<file path="src/rtl/locker_ctrl.sv">
// locker_ctrl: keypad combination lock.
// Four BCD digits are entered, submitted and compared against a stored
// password. While open, a new password can be stored (enter with set_mode).
// Optional feature macro: LOCKER_LOCKOUT_EN adds the LOCKOUT state that
// freezes the keypad for LOCKOUT_CYCLES cycles after MAX_FAIL consecutive
// failed checks. Without it, failures are only counted (saturating at 3).
module locker_ctrl #(
  parameter logic [15:0] DEFAULT_PSD    = 16'h1234,
  parameter int          MAX_FAIL       = 3,
  parameter int          LOCKOUT_CYCLES = 1000
) (
  input  logic       clk,
  input  logic       rst,
  input  logic       digit_valid,
  input  logic [3:0] digit,
  input  logic       enter,
  input  logic       clear,
  input  logic       set_mode,
  input  logic       lock,
  output logic       ledg,
  output logic       ledr,
  output logic       locked_out,
  output logic       pw_updated,
  output logic [1:0] fail_cnt,
  output logic [2:0] digit_cnt
);

`ifdef LOCKER_LOCKOUT_EN
  typedef enum logic [2:0] {IDLE, ENTRY, CHECK, OPEN, LOCKOUT} state_t;

  localparam int              LCW       = (LOCKOUT_CYCLES > 1) ? $clog2(LOCKOUT_CYCLES) : 1;
  localparam logic [LCW-1:0]  LOCK_LAST = LCW'(LOCKOUT_CYCLES - 1);

  logic [LCW-1:0] lock_cnt;
  logic [LCW-1:0] lock_cnt_nxt;
`else
  typedef enum logic [2:0] {IDLE, ENTRY, CHECK, OPEN} state_t;
`endif

  state_t      state;
  state_t      state_nxt;
  logic [15:0] entry_buf;
  logic [15:0] entry_buf_nxt;
  logic [2:0]  digit_cnt_nxt;
  logic [15:0] psd;
  logic [15:0] psd_nxt;
  logic [1:0]  fail_cnt_nxt;
  logic        pw_updated_nxt;
  logic        digit_ok;
  logic        match;
  logic [1:0]  fail_inc;

  // Saturating increment of the 2-bit failure counter.
  function automatic logic [1:0] sat_inc(input logic [1:0] v);
    return (v == 2'd3) ? 2'd3 : v + 2'd1;
  endfunction

  // A keypress is taken only for BCD values and while the buffer has room.
  assign digit_ok = digit_valid && (digit <= 4'd9) && (digit_cnt < 3'd4);
  assign match    = (digit_cnt == 3'd4) && (entry_buf == psd);
  assign fail_inc = sat_inc(fail_cnt);

  // Next-state, datapath and output decode.
  always_comb begin
    state_nxt      = state;
    entry_buf_nxt  = entry_buf;
    digit_cnt_nxt  = digit_cnt;
    psd_nxt        = psd;
    fail_cnt_nxt   = fail_cnt;
    pw_updated_nxt = 1'b0;
`ifdef LOCKER_LOCKOUT_EN
    lock_cnt_nxt   = lock_cnt;
`endif
    case (state)
      IDLE: begin
        if (enter || clear) begin
          entry_buf_nxt = '0;
          digit_cnt_nxt = '0;
        end else if (digit_ok) begin
          entry_buf_nxt = {entry_buf[11:0], digit};
          digit_cnt_nxt = digit_cnt + 3'd1;
          state_nxt     = ENTRY;
        end
      end
      ENTRY: begin
        if (clear) begin
          entry_buf_nxt = '0;
          digit_cnt_nxt = '0;
          state_nxt     = IDLE;
        end else if (enter) begin
          state_nxt = CHECK;
        end else if (digit_ok) begin
          entry_buf_nxt = {entry_buf[11:0], digit};
          digit_cnt_nxt = digit_cnt + 3'd1;
        end
      end
      CHECK: begin
        entry_buf_nxt = '0;
        digit_cnt_nxt = '0;
        if (match) begin
          fail_cnt_nxt = '0;
          state_nxt    = OPEN;
        end else begin
          fail_cnt_nxt = fail_inc;
          state_nxt    = IDLE;
`ifdef LOCKER_LOCKOUT_EN
          if (int'(fail_inc) >= MAX_FAIL) begin
            state_nxt    = LOCKOUT;
            lock_cnt_nxt = '0;
          end
`endif
        end
      end
      OPEN: begin
        if (lock) begin
          entry_buf_nxt = '0;
          digit_cnt_nxt = '0;
          state_nxt     = IDLE;
        end else if (clear) begin
          entry_buf_nxt = '0;
          digit_cnt_nxt = '0;
        end else if (enter) begin
          if (set_mode && (digit_cnt == 3'd4)) begin
            psd_nxt        = entry_buf;
            pw_updated_nxt = 1'b1;
          end
          entry_buf_nxt = '0;
          digit_cnt_nxt = '0;
        end else if (digit_ok) begin
          entry_buf_nxt = {entry_buf[11:0], digit};
          digit_cnt_nxt = digit_cnt + 3'd1;
        end
      end
`ifdef LOCKER_LOCKOUT_EN
      LOCKOUT: begin
        if (lock_cnt == LOCK_LAST) begin
          lock_cnt_nxt = '0;
          fail_cnt_nxt = '0;
          state_nxt    = IDLE;
        end else begin
          lock_cnt_nxt = lock_cnt + LCW'(1);
        end
      end
`endif
      default: begin
        entry_buf_nxt = '0;
        digit_cnt_nxt = '0;
        state_nxt     = IDLE;
      end
    endcase
  end

  // State, datapath and registered outputs.
  always_ff @(posedge clk or posedge rst) begin
    if (rst) begin
      state      <= IDLE;
      entry_buf  <= '0;
      digit_cnt  <= '0;
      psd        <= DEFAULT_PSD;
      fail_cnt   <= '0;
      ledg       <= 1'b0;
      ledr       <= 1'b1;
      pw_updated <= 1'b0;
    end else begin
      state      <= state_nxt;
      entry_buf  <= entry_buf_nxt;
      digit_cnt  <= digit_cnt_nxt;
      psd        <= psd_nxt;
      fail_cnt   <= fail_cnt_nxt;
      ledg       <= (state_nxt == OPEN);
      ledr       <= (state_nxt != OPEN);
      pw_updated <= pw_updated_nxt;
    end
  end

`ifdef LOCKER_LOCKOUT_EN
  // Lockout timer and its registered indicator.
  always_ff @(posedge clk or posedge rst) begin
    if (rst) begin
      lock_cnt   <= '0;
      locked_out <= 1'b0;
    end else begin
      lock_cnt   <= lock_cnt_nxt;
      locked_out <= (state_nxt == LOCKOUT);
    end
  end
`else
  assign locked_out = 1'b0;
`endif

endmodule

</file>
<file path="config.mk">
export PLATFORM = ihp-sg13g2
export DESIGN_NAME = locker_ctrl
export DESIGN_NICKNAME = d
export VERILOG_FILES = /design/src/rtl/locker_ctrl.sv
export SDC_FILE = /design/constraint.sdc
export NUM_CORES = 1
export LEC_CHECK = 0
export BUFFER_PORTS_ARGS = -buffer_cell sg13g2_buf_2
export CORE_ASPECT_RATIO = 0.5
export CORE_MARGIN = 20
export CORE_UTILIZATION = 30
export DETAILED_ROUTE_END_ITERATION = 10
export PLACE_DENSITY = 0.57
export SLEW_MARGIN = 25
export SYNTH_ARGS = -nofsm -noshare
export SYNTH_HDL_FRONTEND = slang
export SYNTH_SLANG_ARGS = --single-unit
</file>
<file path="constraint.sdc">
create_clock -name clk -period 3.6 [get_ports clk]
set_input_delay 0.9 -clock clk [delete_from_list [all_inputs] [get_ports clk]]
set_output_delay 0.9 -clock clk [all_outputs]
set_load 0.01 [all_outputs]
</file>
### After elaboration in Yosys (flattened, before gate mapping)

Index checks and enable logic that the tools add are counted.

* word-level logic and storage cells: 60
* flip-flop bits (word level): 43
* output and inout port bits: 9

* mux-type cells: 30
* $add $sub $neg: 2
* reduce and logical (&&, ||, !) cells: 7
* eq/ne operators: 9
* bitwise gates (word level): 2
* $lt $le $gt $ge: 2

Operators with widths (count)
* $mux 16: 7
* $pmux 16 s3: 1
* $mux 3: 12
* $eq 16x16->1: 1
* $pmux 3 s4: 1
* $eq 3x2->1 const B: 3
* $pmux 3 s3: 1
* $mux 2: 3
* $mux 1: 5
* $reduce_and 5->1: 1
* $le 4x4->1 const B: 1
* $logic_and 1x1->1: 4
* $add 3x1->3 const B: 1
* $eq 3x1->1 const B: 1
* $eq 3x3->1 const B: 1
* $logic_not 3->1: 1
* $lt 3x3->1 const B: 1
* $ne 3x2->1 const B: 1
* $ne 3x3->1 const B: 1
* $add 2x1->2 const B: 1
* $eq 2x2->1 const B: 1
* $not 1->1: 2
* $logic_or 1x1->1: 1

### Longest topological paths before layout

Gate-level depths: netlist of run 1.

* depth in word-level cells: 8
* depth in mapped cells: 6

### Worst setup path before layout of run 1

No wires, ideal clock.

* kind: in2reg
* start point: input port lock
* end point: register psd[10]
* arrival time: 1.574 ns
* library setup time: 0.122 ns
* required time: 3.478 ns
* cell stages on the path: 5
* path slack: 1.904 ns
* path buffers: 2
* cell sequence: nand3b_1 -> nor4_2 -> buf_8 -> buf_16 -> mux2_1

* longest elaborated chain between the ends: 2

Ends and longest elaborated chain
* from (decl): line 19 `input logic lock,`
* $not 1->1 (no source line)
* $reduce_and 5->1 (no source line)
* to (signal assigned): line 168 `psd <= psd_nxt;`
* to (decl): line 45 `logic [15:0] psd;`

Every way passes these cells.
A chain may end at the register's enable or synchronous reset.

### Worst setup path in the final report of run 1

* start point: input port enter
* end point: register entry_buf[10]

* longest elaborated chain between the ends: 4
* elaborated cells between the ends (all ways): 7

Ends and longest elaborated chain
* from (decl): line 16 `input logic enter,`
* $mux 16: line 122 `end else if (enter) begin`
* $mux 16: line 119 `end else if (clear) begin`
* $mux 16: line 115 `if (lock) begin`
* $pmux 16 s3: line 74 `case (state)`
* to (signal assigned): line 166 `entry_buf <= entry_buf_nxt;`
* to (decl): line 42 `logic [15:0] entry_buf;`

Parallel ways exist; a longest one is shown, timed or not.

==> impl_metrics.sql, run 1 <==
INSERT INTO impl_metrics (metric_group, metric, value, unit) VALUES
('status', 'status', 'finished clean', ''),
('die', 'core_box_area', '0.0112', 'mm^2'),
('yosys', 'yosys_warnings', '1', ''),
('critical_path', 'crit_path_start_kind', 'input pin', ''),
('cells_and_area', 'fill_cells', '711', ''),
('power', 'p_leak', '462', 'nW'),
('critical_path', 'r2r_slack', '2130', 'ps'),
('global_route', 'grt_start_max_net_pins', '9', ''),
('drt', 'finalWirelength', '5.45', 'mm'),
('timing', 'setup_violations', '0', ''),
('timing', 'drv_fanout', '0', ''),
('yosys', 'compound_cell_area_share_of_the_yosys_netlist', '9.38', '%'),
('placement', 'placed_wire_length_estimate', '4.14', 'mm'),
('critical_path', 'ff2ff_path_depth', '7', ''),
('timing', 'final_hold_vios', '0', ''),
('drt', 'detail_route.wl_per_cell', '24.2', 'um'),
('timing', 'final_period_minus_worst_setup_slack', '2020', 'ps'),
('global_route', 'grt_pass1_wl', '9.15', 'mm'),
('cells_and_area', 'final-seq-area', '0.00206', 'mm^2'),
('clock_network', 'clk_latency', '170', 'ps'),
('yosys', 'simple_gate_portion_of_the_synthesized_area', '15.3', '%'),
('timing', 'clock-skew-final', '2.83', 'ps'),
('critical_path', 'critPathMostFrequentCell', 'buf_1', ''),
('cells_and_area', 'multi_input_area', '0.00140', 'mm^2'),
('critical_path', 'critical_path.reg2reg.endpoint', 'entry_buf[10]', ''),
('yosys', 'synth_sequential_area_ratio', '56.3', '%'),
('drt', 'wl_metal3', '2.75', 'mm'),
('cells_and_area', 'antenna_cells', '0', ''),
('clock_network', 'tritoncts', 'built', ''),
('critical_path', 'timing.critical_path.slowest_stage_cell', 'a221oi_1', ''),
('clock_network', 'cts.htree.levels', '3', ''),
('clock_network', 'cts.repair_timing.setup_buffer_count', '0', ''),
('yosys', 'synth_comb_area_leader', 'simple AND/OR/NAND/NOR gates', ''),
('die', 'floorplan.rows', '19', ''),
('flow_run', 'timing.max_cap.violations', '0', ''),
('critical_path', 'worstPathCellList', 'buf_2, nor2b_1, a221oi_1, buf_1, buf_1, buf_1, nand2b_1, a21oi_1', ''),
('yosys', 'yosys.area_share.xor_xnor', '6.75', '%'),
('timing', 'setup-tns-final', '0', 'ps'),
('timing', 'rsz0062_at_grt', 'no', ''),
('power', 'power_density', '252', 'mW/mm^2'),
('yosys', 'yosysUniqueCellTypes', '29', ''),
('placement', 'io_buffer_count', '18', ''),
('timing', 'final_min_period_over_clock_period', '56.2', '%'),
('critical_path', 'worstReg2RegStart', 'state[0]', ''),
('global_route', 'global_route.overflow_total', '0', ''),
('drt', 'route.layer.metal2.wl', '2.65', 'mm'),
('drt', 'route.metal4.wl', '41', 'um'),
('drt', 'dr.pass1.iters', '4', ''),
('critical_path', 'endpoint_kind', 'flip-flop', ''),
('die', 'initial_core_util', '32.7', '%'),
('drt', 'route.detailed.vias_per_inst', '6.14', ''),
('clock_network', 'cts_inserted_buffers', '9', ''),
('yosys', 'synthCells', '187', ''),
('drt', 'vias', '1381', ''),
('cells_and_area', 'final_core_utilization', '36.0', '%'),
('timing', 'holdWs', '289', 'ps'),
('die', 'top_level_ports', '20', ''),
('critical_path', 'worst_setup_path_endpoint', 'entry_buf[10]', ''),
('drt', 'drcViolationCount', '0', ''),
('critical_path', 'worstSetupStartpoint', 'enter', ''),
('drt', 'ant_nets', '0', ''),
('critical_path', 'worstPathBufferInverterCount', '4', ''),
('die', 'die_h', '118', 'um'),
('critical_path', 'cp_top_family', 'buffers and inverters', ''),
('critical_path', 'worst-path-stages', '8', ''),
('clock_network', 'cts.sinks', '42', ''),
('cells_and_area', 'synthToLayoutAreaGrowth', '9.98', '%'),
('timing', 'worst-slew-pin-transition', '424', 'ps'),
('die', 'tap_cells', '0', ''),
('power', 'ir_drop', '1200', 'uV'),
('critical_path', 'critPathRequiredTime', '3640', 'ps');
## through the flow
step | instances | total power [mW] | setup slack [ps] | cell area, um^2
2_1_floorplan | 187 | 0.691 | 1760 | 3660
3_3_place_gp | 210 | 0.708 | 1420 | 3780
3_5_place_dp | 210 | 0.709 | 1410 | 3780
4_1_cts | 225 | 1.02 | 1600 | 4020
5_1_grt | 225 | 1.04 | 1480 | 4020
6_report | 225 | 1.01 | 1580 | 4020
## placed cells by master (no fill, tap or decap), drive strengths merged, types with 3 or more instances in the layout
master and n:
nor2b 6, buf 41, dfrbpq 42, inv 14, nand3b 3, nor2 4, mux2 13, o21ai 6
nor4 6, nand2b 18, a21oi 25, nand2 16, xnor2 8, nand3 3, xor2 9
## registers in the layout, indices dropped and copies added (netlist names)
name	flops
state	2
psd	16
fail_cnt	2
entry_buf	16
pw_updated	1
digit_cnt	3
ledr	1
ledg	1
## synthesized netlist by cell type, drive strengths merged
cell type	number	area, um^2
xor2	9	131
xnor2	8	116
o21ai	6	54.4
tielo	1	7.26
and3	1	12.7
a221oi	1	14.5
inv	8	43.5
a21o	2	25.4
nand2b	18	163
a22oi	2	21.7
dfrbpq	42	2060
and4	1	14.5
nand2	16	116
nand3b	3	38.1
nor4	6	76.2
nor2b	6	54.4
nor2	4	29.0
a21oi	25	227
nand4	1	10.9
nor3	1	9.07
or2	1	9.07
mux2	13	252
nand3	3	27.2
buf	9	145
## cell type report
class | count | share of cell area, %
clock buffers | 9 | 5.28
multi-input cells | 127 | 34.9
inverters | 8 | 1.08
flip-flops and latches | 42 | 51.2
repair buffers | 32 | 6.59
clock inverters | 6 | 0.812
tie cells | 1 | 0.181
## tightest hold or removal path, delay by kind of cell (launching register included)
family / cells / cell delay, ps
DFF: 1 / 180
AOI/OAI and AO/OA: 2 / 80
## how the worst min path moves through the flow
stage	slack (ps)	end	cells after the start	start
after detailed placement	280	fail_cnt[1]	2	fail_cnt[1]
after global routing	320	fail_cnt[1]	2	fail_cnt[1]
after global placement	280	fail_cnt[1]	2	fail_cnt[1]
final	290	fail_cnt[1]	2	fail_cnt[1]
after floorplan	270	psd[12]	1	entry_buf[12]
after CTS	290	fail_cnt[1]	2	fail_cnt[1]
## report_power, final
group / switching [mW] / internal [mW]
clock: 0.122 / 0.189
combinational: 0.0253 / 0.0226
sequential: 0.00715 / 0.648
total: 0.154 / 0.859
## metal layers
metal / track usage (%) / share of wire [%]
Metal5: 0 / 0
Metal4: 0 / 0.75
Metal3: 6.24 / 51
Metal2: 8.06 / 49
## cell families after synthesis
family	count (synthesis)
other	1
DFF	42
and+or+nand+nor	61
buffers and inverters	17
AOI/OAI and AO/OA	36
muxes	13
xor gates and xnor gates	17
Power figures use the tool's default switching activity.
==> run 2: changes to the inputs <==
--- a/config.mk
+++ b/config.mk
@@ -10,7 +10,7 @@
 export CORE_MARGIN = 20
 export CORE_UTILIZATION = 30
 export DETAILED_ROUTE_END_ITERATION = 10
-export PLACE_DENSITY = 0.57
+export PLACE_DENSITY = 0.59
 export SLEW_MARGIN = 25
 export SYNTH_ARGS = -nofsm -noshare
 export SYNTH_HDL_FRONTEND = slang
==> constraint.sdc (replaced) <==
create_clock -name clk -period 1.65 [get_ports clk]
set_input_delay 0.4125 -clock clk [delete_from_list [all_inputs] [get_ports clk]]
set_output_delay 0.4125 -clock clk [all_outputs]
set_load 0.01 [all_outputs]
==> impl_metrics.sql, run 2 (synthesis results as in run 1) <==
INSERT INTO impl_metrics (metric_group, metric, value, unit) VALUES
('timing', 'slew_violations', '0', ''),
('clock_network', 'post_cts_resize_count', '0', ''),
('status', 'status', 'finished clean', ''),
('global_route', 'initial_antenna_violation_count', '0', ''),
('clock_network', 'cts.sinks', '42', ''),
('global_route', 'global_route.overflow_total', '0', ''),
('drt', 'route.detailed.vias_per_inst', '5.97', ''),
('power', 'ir_drop', '10200', 'uV'),
('timing', 'max_slew_margin', '82.3', '%'),
('power', 'seq_power_share', '64.5', '%'),
('drt', 'detail_route.wl_per_cell', '24.7', 'um'),
('power', 'power_frac_comb', '5.0', '%'),
('timing', 'setup-tns-final', '0', 'ps'),
('hold_path', 'worstHoldPathType', 'reg -> reg', ''),
('timing', 'setup_violations', '0', ''),
('drt', 'dr.pass1.iters', '4', ''),
('critical_path', 'worstSetupStartpoint', 'digit[2]', ''),
('timing', 'fmax', '799', 'MHz'),
('global_route', 'grt_start_max_net_pins', '9', ''),
('clock_network', 'cts_inserted_buffers', '9', ''),
('timing', 'final_period_minus_worst_setup_slack', '1250', 'ps'),
('global_route', 'track_usage', '3.65', '%'),
('clock_network', 'cts.htree.levels', '3', ''),
('critical_path', 'worstReg2RegStart', 'state[1]', ''),
('placement', 'io_buffer_count', '18', ''),
('timing', 'worst-slew-pin-transition', '444', 'ps'),
('hold_path', 'startpoint_of_the_tightest_hold_check_path', 'fail_cnt[1]', ''),
('critical_path', 'arrival_time_at_the_worst_endpoint', '1310', 'ps'),
('cells_and_area', 'final_cell_mix', '42 x dfrbpq_1, 25 x a21oi_1, 20 x buf_2', ''),
('die', 'tap_cells', '0', ''),
('power', 'p_leak', '459', 'nW'),
('cells_and_area', 'layout.nets', '238', ''),
('critical_path', 'critical_path.reg2reg.endpoint', 'psd[3]', ''),
('critical_path', 'timing.critical_path.fanout_max', '8', ''),
('clock_network', 'clock_tree.root_cell', 'buf_8', ''),
('die', 'top_level_ports', '20', ''),
('timing', 'rsz0062_at_grt', 'no', ''),
('cells_and_area', 'synthToLayoutAreaGrowth', '11.3', '%'),
('power', 'power_density', '545', 'mW/mm^2'),
('power', 'p_sw', '0.340', 'mW'),
('clock_network', 'clk_path_buf_depth', '2', ''),
('global_route', 'grt_pass1_wl', '9.39', 'mm'),
('die', 'core_box_area', '0.0112', 'mm^2'),
('placement', 'gp_congestion', '0.475', ''),
('flow_run', 'timing.max_cap.violations', '0', ''),
('drt', 'wl_metal3', '2.78', 'mm'),
('timing', 'drv_fanout', '0', ''),
('global_route', 'first_global_vias', '1545', ''),
('critical_path', 'worst_setup_path_endpoint', 'entry_buf[0]', ''),
('die', 'die_w', '196', 'um'),
('die', 'die_h', '118', 'um'),
('timing', 'final_hold_vios', '0', ''),
('critical_path', 'endpoint_kind', 'flip-flop', ''),
('die', 'floorplan.rows', '19', ''),
('clock_network', 'tritoncts', 'built', ''),
('drt', 'route.metal4.wl', '43', 'um'),
('clock_network', 'hold_bufs_inserted_after_cts', '0', ''),
('critical_path', 'crit_path_start_kind', 'input pin', ''),
('timing', 'final_min_period_over_clock_period', '75.9', '%'),
('cells_and_area', 'antenna_cells', '0', ''),
('clock_network', 'clk_latency', '180', 'ps'),
('power', 'power_frac_clock', '30.5', '%'),
('power', 'swShare', '15.3', '%'),
('drt', 'finalWirelength', '5.72', 'mm'),
('drt', 'drcViolationCount', '0', ''),
('power', 'total_power', '2.22', 'mW'),
('cells_and_area', 'mostFrequentLayoutCell', 'dfrbpq_1', ''),
('drt', 'drtIter0Drc', '52', ''),
('power', 'p_int', '1.88', 'mW'),
('die', 'die-area', '0.0232', 'mm^2'),
('critical_path', 'critPathRequiredTime', '1710', 'ps'),
('critical_path', 'r2r_slack', '450', 'ps'),
('timing', 'clock-skew-final', '4.52', 'ps'),
('critical_path', 'ff2ff_path_depth', '4', ''),
('cells_and_area', 'biggestRegsByFlops', 'entry_buf (16), psd (16), digit_cnt (3)', ''),
('die', 'initial_core_util', '32.7', '%'),
('clock_network', 'clkSlewWorstSetupHoldPaths', '30', 'ps'),
('placement', 'placed_wire_length_estimate', '4.28', 'mm'),
('clock_network', 'cts.repair_timing.setup_buffer_count', '0', ''),
('drt', 'vias', '1379', ''),
('drt', 'route.layer.metal2.wl', '2.89', 'mm'),
('drt', 'ant_nets', '0', ''),
('cells_and_area', 'fill_cells', '723', ''),
('cells_and_area', 'post_route_cells_drive_above_1_share', '16.9', '%'),
('drt', 'route.top_layer_used', 'Metal4', ''),
('critical_path', 'path_class', 'in -> reg', '');
-- run 2: changes by cell type in the layout (fill, tap and decap cells not counted) --
cell | before | now
buf_1 | 14 | 18
buf_2 | 18 | 20
-- run 2: metrics by stage --
step           setup WS (ps)  cells  hold WS, ps  utilization, %  cell area (um^2)
6_report                 398    231          298            36.4              4070
5_1_grt                  314    231          327            36.4              4070
4_1_cts                  394    231          302            36.4              4070
3_5_place_dp             219    216          292            34.2              3820
3_3_place_gp             222    216          284            34.2              3820
2_1_floorplan            298    187          271               -              3660
-- run 2: cell type report --
class	instances	area, um^2	share of cell area, %
inverter	8	43.5	1.07
sequential	42	2060	50.6
timing repair buffer	38	312	7.67
clock buffer	9	212	5.22
tie	1	7.26	0.178
multi-input combinational	127	1400	34.5
clock inverter	6	32.7	0.803
-- run 2: metal layers --
metal	up-vias	GRT usage, %
Metal3	8	6.44
Metal2	621	8.37
Metal4	0	0
Metal5	-	0
Metal1	750	-
-- run 2: power groups by stage --
| stage | logic (mW) | clock network [mW] | registers, mW |
|---|---|---|---|
| after floorplan | 0.0646 | 0 | 1.44 |
| after global placement | 0.110 | 0 | 1.44 |
| after detailed placement | 0.111 | 0 | 1.44 |
| after CTS | 0.113 | 0.690 | 1.43 |
| after global routing | 0.124 | 0.730 | 1.43 |
| final | 0.111 | 0.676 | 1.43 |
-- run 2: how the worst min path moves through the flow --
stage	end	slack, ps	cells past startpoint
6_report	fail_cnt[1]	300	2
5_1_grt	psd[12]	330	1
4_1_cts	psd[12]	300	1
3_5_place_dp	fail_cnt[1]	290	2
3_3_place_gp	fail_cnt[1]	280	2
2_1_floorplan	psd[12]	270	1
-- run 2: worst max-delay path, stage by stage --
cell	delay [ps]
buf_2	60
or2_1	120
a221oi_1	160
buf_1	200
buf_1	180
nand2b_1	100
a21oi_1	60
==> run 3: changes to the inputs <==
--- a/config.mk
+++ b/config.mk
@@ -5,6 +5,7 @@
 export SDC_FILE = /design/constraint.sdc
 export NUM_CORES = 1
 export LEC_CHECK = 0
+export ABC_AREA = 1
 export BUFFER_PORTS_ARGS = -buffer_cell sg13g2_buf_2
 export CORE_ASPECT_RATIO = 0.5
 export CORE_MARGIN = 20
==> constraint.sdc (replaced) <==
create_clock -name clk -period 1.14 [get_ports clk]
set_input_delay 0.285 -clock clk [delete_from_list [all_inputs] [get_ports clk]]
set_output_delay 0.285 -clock clk [all_outputs]
set_load 0.01 [all_outputs]
==> impl_metrics.sql, run 3 <==
INSERT INTO impl_metrics (metric_group, metric, value, unit) VALUES
('yosys', 'synth_most_common_cell', 'nand2_1', ''),
('critical_path', 'worstReg2RegStart', 'entry_buf[11]', ''),
('flow_run', 'timing.max_cap.violations', '0', ''),
('cells_and_area', 'synthToLayoutAreaGrowth', '17.2', '%'),
('placement', 'gp_congestion', '0.493', ''),
('timing', 'final_hold_vios', '0', ''),
('global_route', 'global_route.overflow_total', '0', ''),
('cells_and_area', 'fill_cells', '697', ''),
('die', 'floorplan.rows', '19', ''),
('yosys', 'netlist_top_cells_area', 'dfrbpq_1 57%, nand2_1 8.6%, o21ai_1 8.5%', ''),
('cells_and_area', 'biggestRegsByFlops', 'entry_buf (16), psd (16), digit_cnt (3)', ''),
('drt', 'vias', '1558', ''),
('drt', 'ant_nets', '0', ''),
('clock_network', 'post_cts_resize_count', '0', ''),
('clock_network', 'clk_path_buf_depth', '2', ''),
('hold_path', 'min_delay_worst_endpoint', 'entry_buf[0]', ''),
('critical_path', 'ff2ff_path_depth', '9', ''),
('yosys', 'synthCells', '232', ''),
('global_route', 'grt_start_max_net_pins', '9', ''),
('timing', 'holdWs', '273', 'ps'),
('cells_and_area', 'layout.nets', '286', ''),
('timing', 'setup_violations', '0', ''),
('cells_and_area', 'final_cell_mix', '43 x nand2_1, 42 x dfrbpq_1, 39 x inv_1', ''),
('clock_network', 'cts.sinks', '42', ''),
('global_route', 'first_global_vias', '1634', ''),
('die', 'die_w', '196', 'um'),
('timing', 'max_slew_margin', '90.9', '%'),
('die', 'top_level_ports', '20', ''),
('timing', 'rsz0062_at_grt', 'no', ''),
('clock_network', 'clkSlewWorstSetupHoldPaths', '30', 'ps'),
('drt', 'finalWirelength', '5.81', 'mm'),
('die', 'die-area', '0.0230', 'mm^2'),
('timing', 'worst-slew-pin-transition', '228', 'ps'),
('power', 'ir_drop', '14600', 'uV'),
('hold_path', 'startpoint_of_the_tightest_hold_check_path', 'digit[0]', ''),
('timing', 'final_min_period_over_clock_period', '89.4', '%'),
('yosys', 'avgSynthCellArea', '15.7', 'um^2'),
('critical_path', 'path_class', 'in -> reg', ''),
('critical_path', 'endpoint_kind', 'flip-flop', ''),
('drt', 'drcViolationCount', '0', ''),
('status', 'status', 'finished clean', ''),
('timing', 'clock-skew-final', '5.24', 'ps'),
('cells_and_area', 'post_route_cells_drive_above_1_share', '16.8', '%'),
('global_route', 'track_usage', '3.62', '%'),
('critical_path', 'r2r_slack', '130', 'ps'),
('clock_network', 'cts_inserted_buffers', '9', ''),
('critical_path', 'critPathRequiredTime', '1200', 'ps'),
('critical_path', 'timing.critical_path.fanout_max', '8', ''),
('clock_network', 'clock_tree.root_cell', 'buf_8', ''),
('timing', 'drv_fanout', '0', ''),
('die', 'initial_core_util', '32.6', '%'),
('clock_network', 'clk_latency', '170', 'ps'),
('placement', 'io_buffer_count', '18', ''),
('placement', 'placed_wire_length_estimate', '4.42', 'mm'),
('critical_path', 'crit_path_start_kind', 'input pin', ''),
('die', 'tap_cells', '0', ''),
('yosys', 'yosys_warnings', '1', ''),
('power', 'p_leak', '455', 'nW'),
('drt', 'route.detailed.vias_per_inst', '5.58', ''),
('yosys', 'yosysUniqueCellTypes', '23', ''),
('yosys', 'synth_flop_cell', 'dfrbpq_1', ''),
('timing', 'slew_violations', '0', ''),
('yosys', 'synth_area', '0.00363', 'mm^2'),
('die', 'core_box_area', '0.0111', 'mm^2'),
('clock_network', 'cts.repair_timing.setup_buffer_count', '0', ''),
('drt', 'dr.pass1.iters', '4', ''),
('drt', 'drtIter0Drc', '56', ''),
('clock_network', 'hold_bufs_inserted_after_cts', '0', ''),
('hold_path', 'hold_path_depth', '3', ''),
('power', 'total_power', '3.30', 'mW'),
('cells_and_area', 'antenna_cells', '0', ''),
('hold_path', 'worstHoldPathType', 'in -> reg', ''),
('yosys', 'area_share_of_the_largest_cell_type_after_synthesis', '56.6', '%'),
('timing', 'fmax', '981', 'MHz'),
('critical_path', 'arrival_time_at_the_worst_endpoint', '1080', 'ps'),
('yosys', 'synth_area_leader_cell', 'dfrbpq_1', ''),
('yosys', 'synth_sequential_area_ratio', '56.6', '%'),
('clock_network', 'tritoncts', 'built', ''),
('timing', 'final_period_minus_worst_setup_slack', '1020', 'ps'),
('yosys', 'synth_nets', '243', ''),
('yosys', 'synth-seq-cells', '42', ''),
('drt', 'detail_route.wl_per_cell', '20.8', 'um'),
('critical_path', 'critical_path.reg2reg.endpoint', 'fail_cnt[1]', ''),
('global_route', 'grt_pass1_wl', '9.46', 'mm'),
('global_route', 'initial_antenna_violation_count', '0', ''),
('clock_network', 'cts.htree.levels', '3', ''),
('die', 'die_h', '118', 'um'),
('power', 'power_density', '775', 'mW/mm^2'),
('yosys', 'synth_commonest_cells', '43 x nand2_1, 42 x dfrbpq_1, 34 x inv_1, 34 x o21ai_1, 20 x a21oi_1', ''),
('cells_and_area', 'mostFrequentLayoutCell', 'nand2_1', '');
## run 3: cell families after synthesis
logic type	share of synthesized area, %
DFF	56.6
buffers and inverters	8.34
muxes	0.500
other	0.200
and+or+nand+nor	18.0
xor gates and xnor gates	2.80
AOI/OAI and AO/OA	13.5
## run 3: how the worst max path moves through the flow
stage | depth (start not counted) | end | startpoint
after global placement | 8 | digit_cnt[1] | digit[2]
final | 8 | digit_cnt[1] | digit[2]
after detailed placement | 7 | digit_cnt[2] | digit[2]
after floorplan | 6 | entry_buf[4] | digit[2]
after global routing | 9 | fail_cnt[1] | entry_buf[11]
after CTS | 9 | fail_cnt[1] | entry_buf[8]
## run 3: power breakdown
group | total, mW | switching, mW | internal, mW
Sequential | 2.10 | 0.0313 | 2.07
Clock | 0.985 | 0.389 | 0.595
Combinational | 0.214 | 0.115 | 0.0987
## run 3: cell type report
class | instances | area, um^2 | share of cell area (%)
Sequential cell | 42 | 2060 | 48.3
Multi-Input combinational cell | 145 | 1260 | 29.7
Timing Repair Buffer | 40 | 477 | 11.2
Clock buffer | 9 | 212 | 4.99
Inverter | 36 | 205 | 4.82
Clock inverter | 6 | 32.7 | 0.767
Tie cell | 1 | 7.26 | 0.171
## run 3: routing by layer
layer	GRT usage [%]	part of all wire [%]	wire length [um]	up-vias
Metal1	-	-	-	856
Metal2	8.76	53	3090	688
Metal5	0	0	0	-
Metal4	0	0.93	54	0
Metal3	6.04	46	2660	14
## run 3: critical path: stages
cell and delay, ps:
buf_2 60, o21ai_1 100, nand3_1 130, nor2_2 170
buf_1 150, nand3_1 100, nand2_1 50, nor2_1 30
## run 3: through the flow
step	setup TNS (ps)	std cells	cell area, um^2	utilization, %	setup slack [ps]
final	0	279	4260	38.2	120
after global routing	0	279	4260	38.2	3.04
after CTS	0	279	4260	38.2	102
after detailed placement	-458	264	4010	36.0	-56.6
after global placement	0	264	4010	36.0	14.8
after floorplan	0	232	3630	-	142
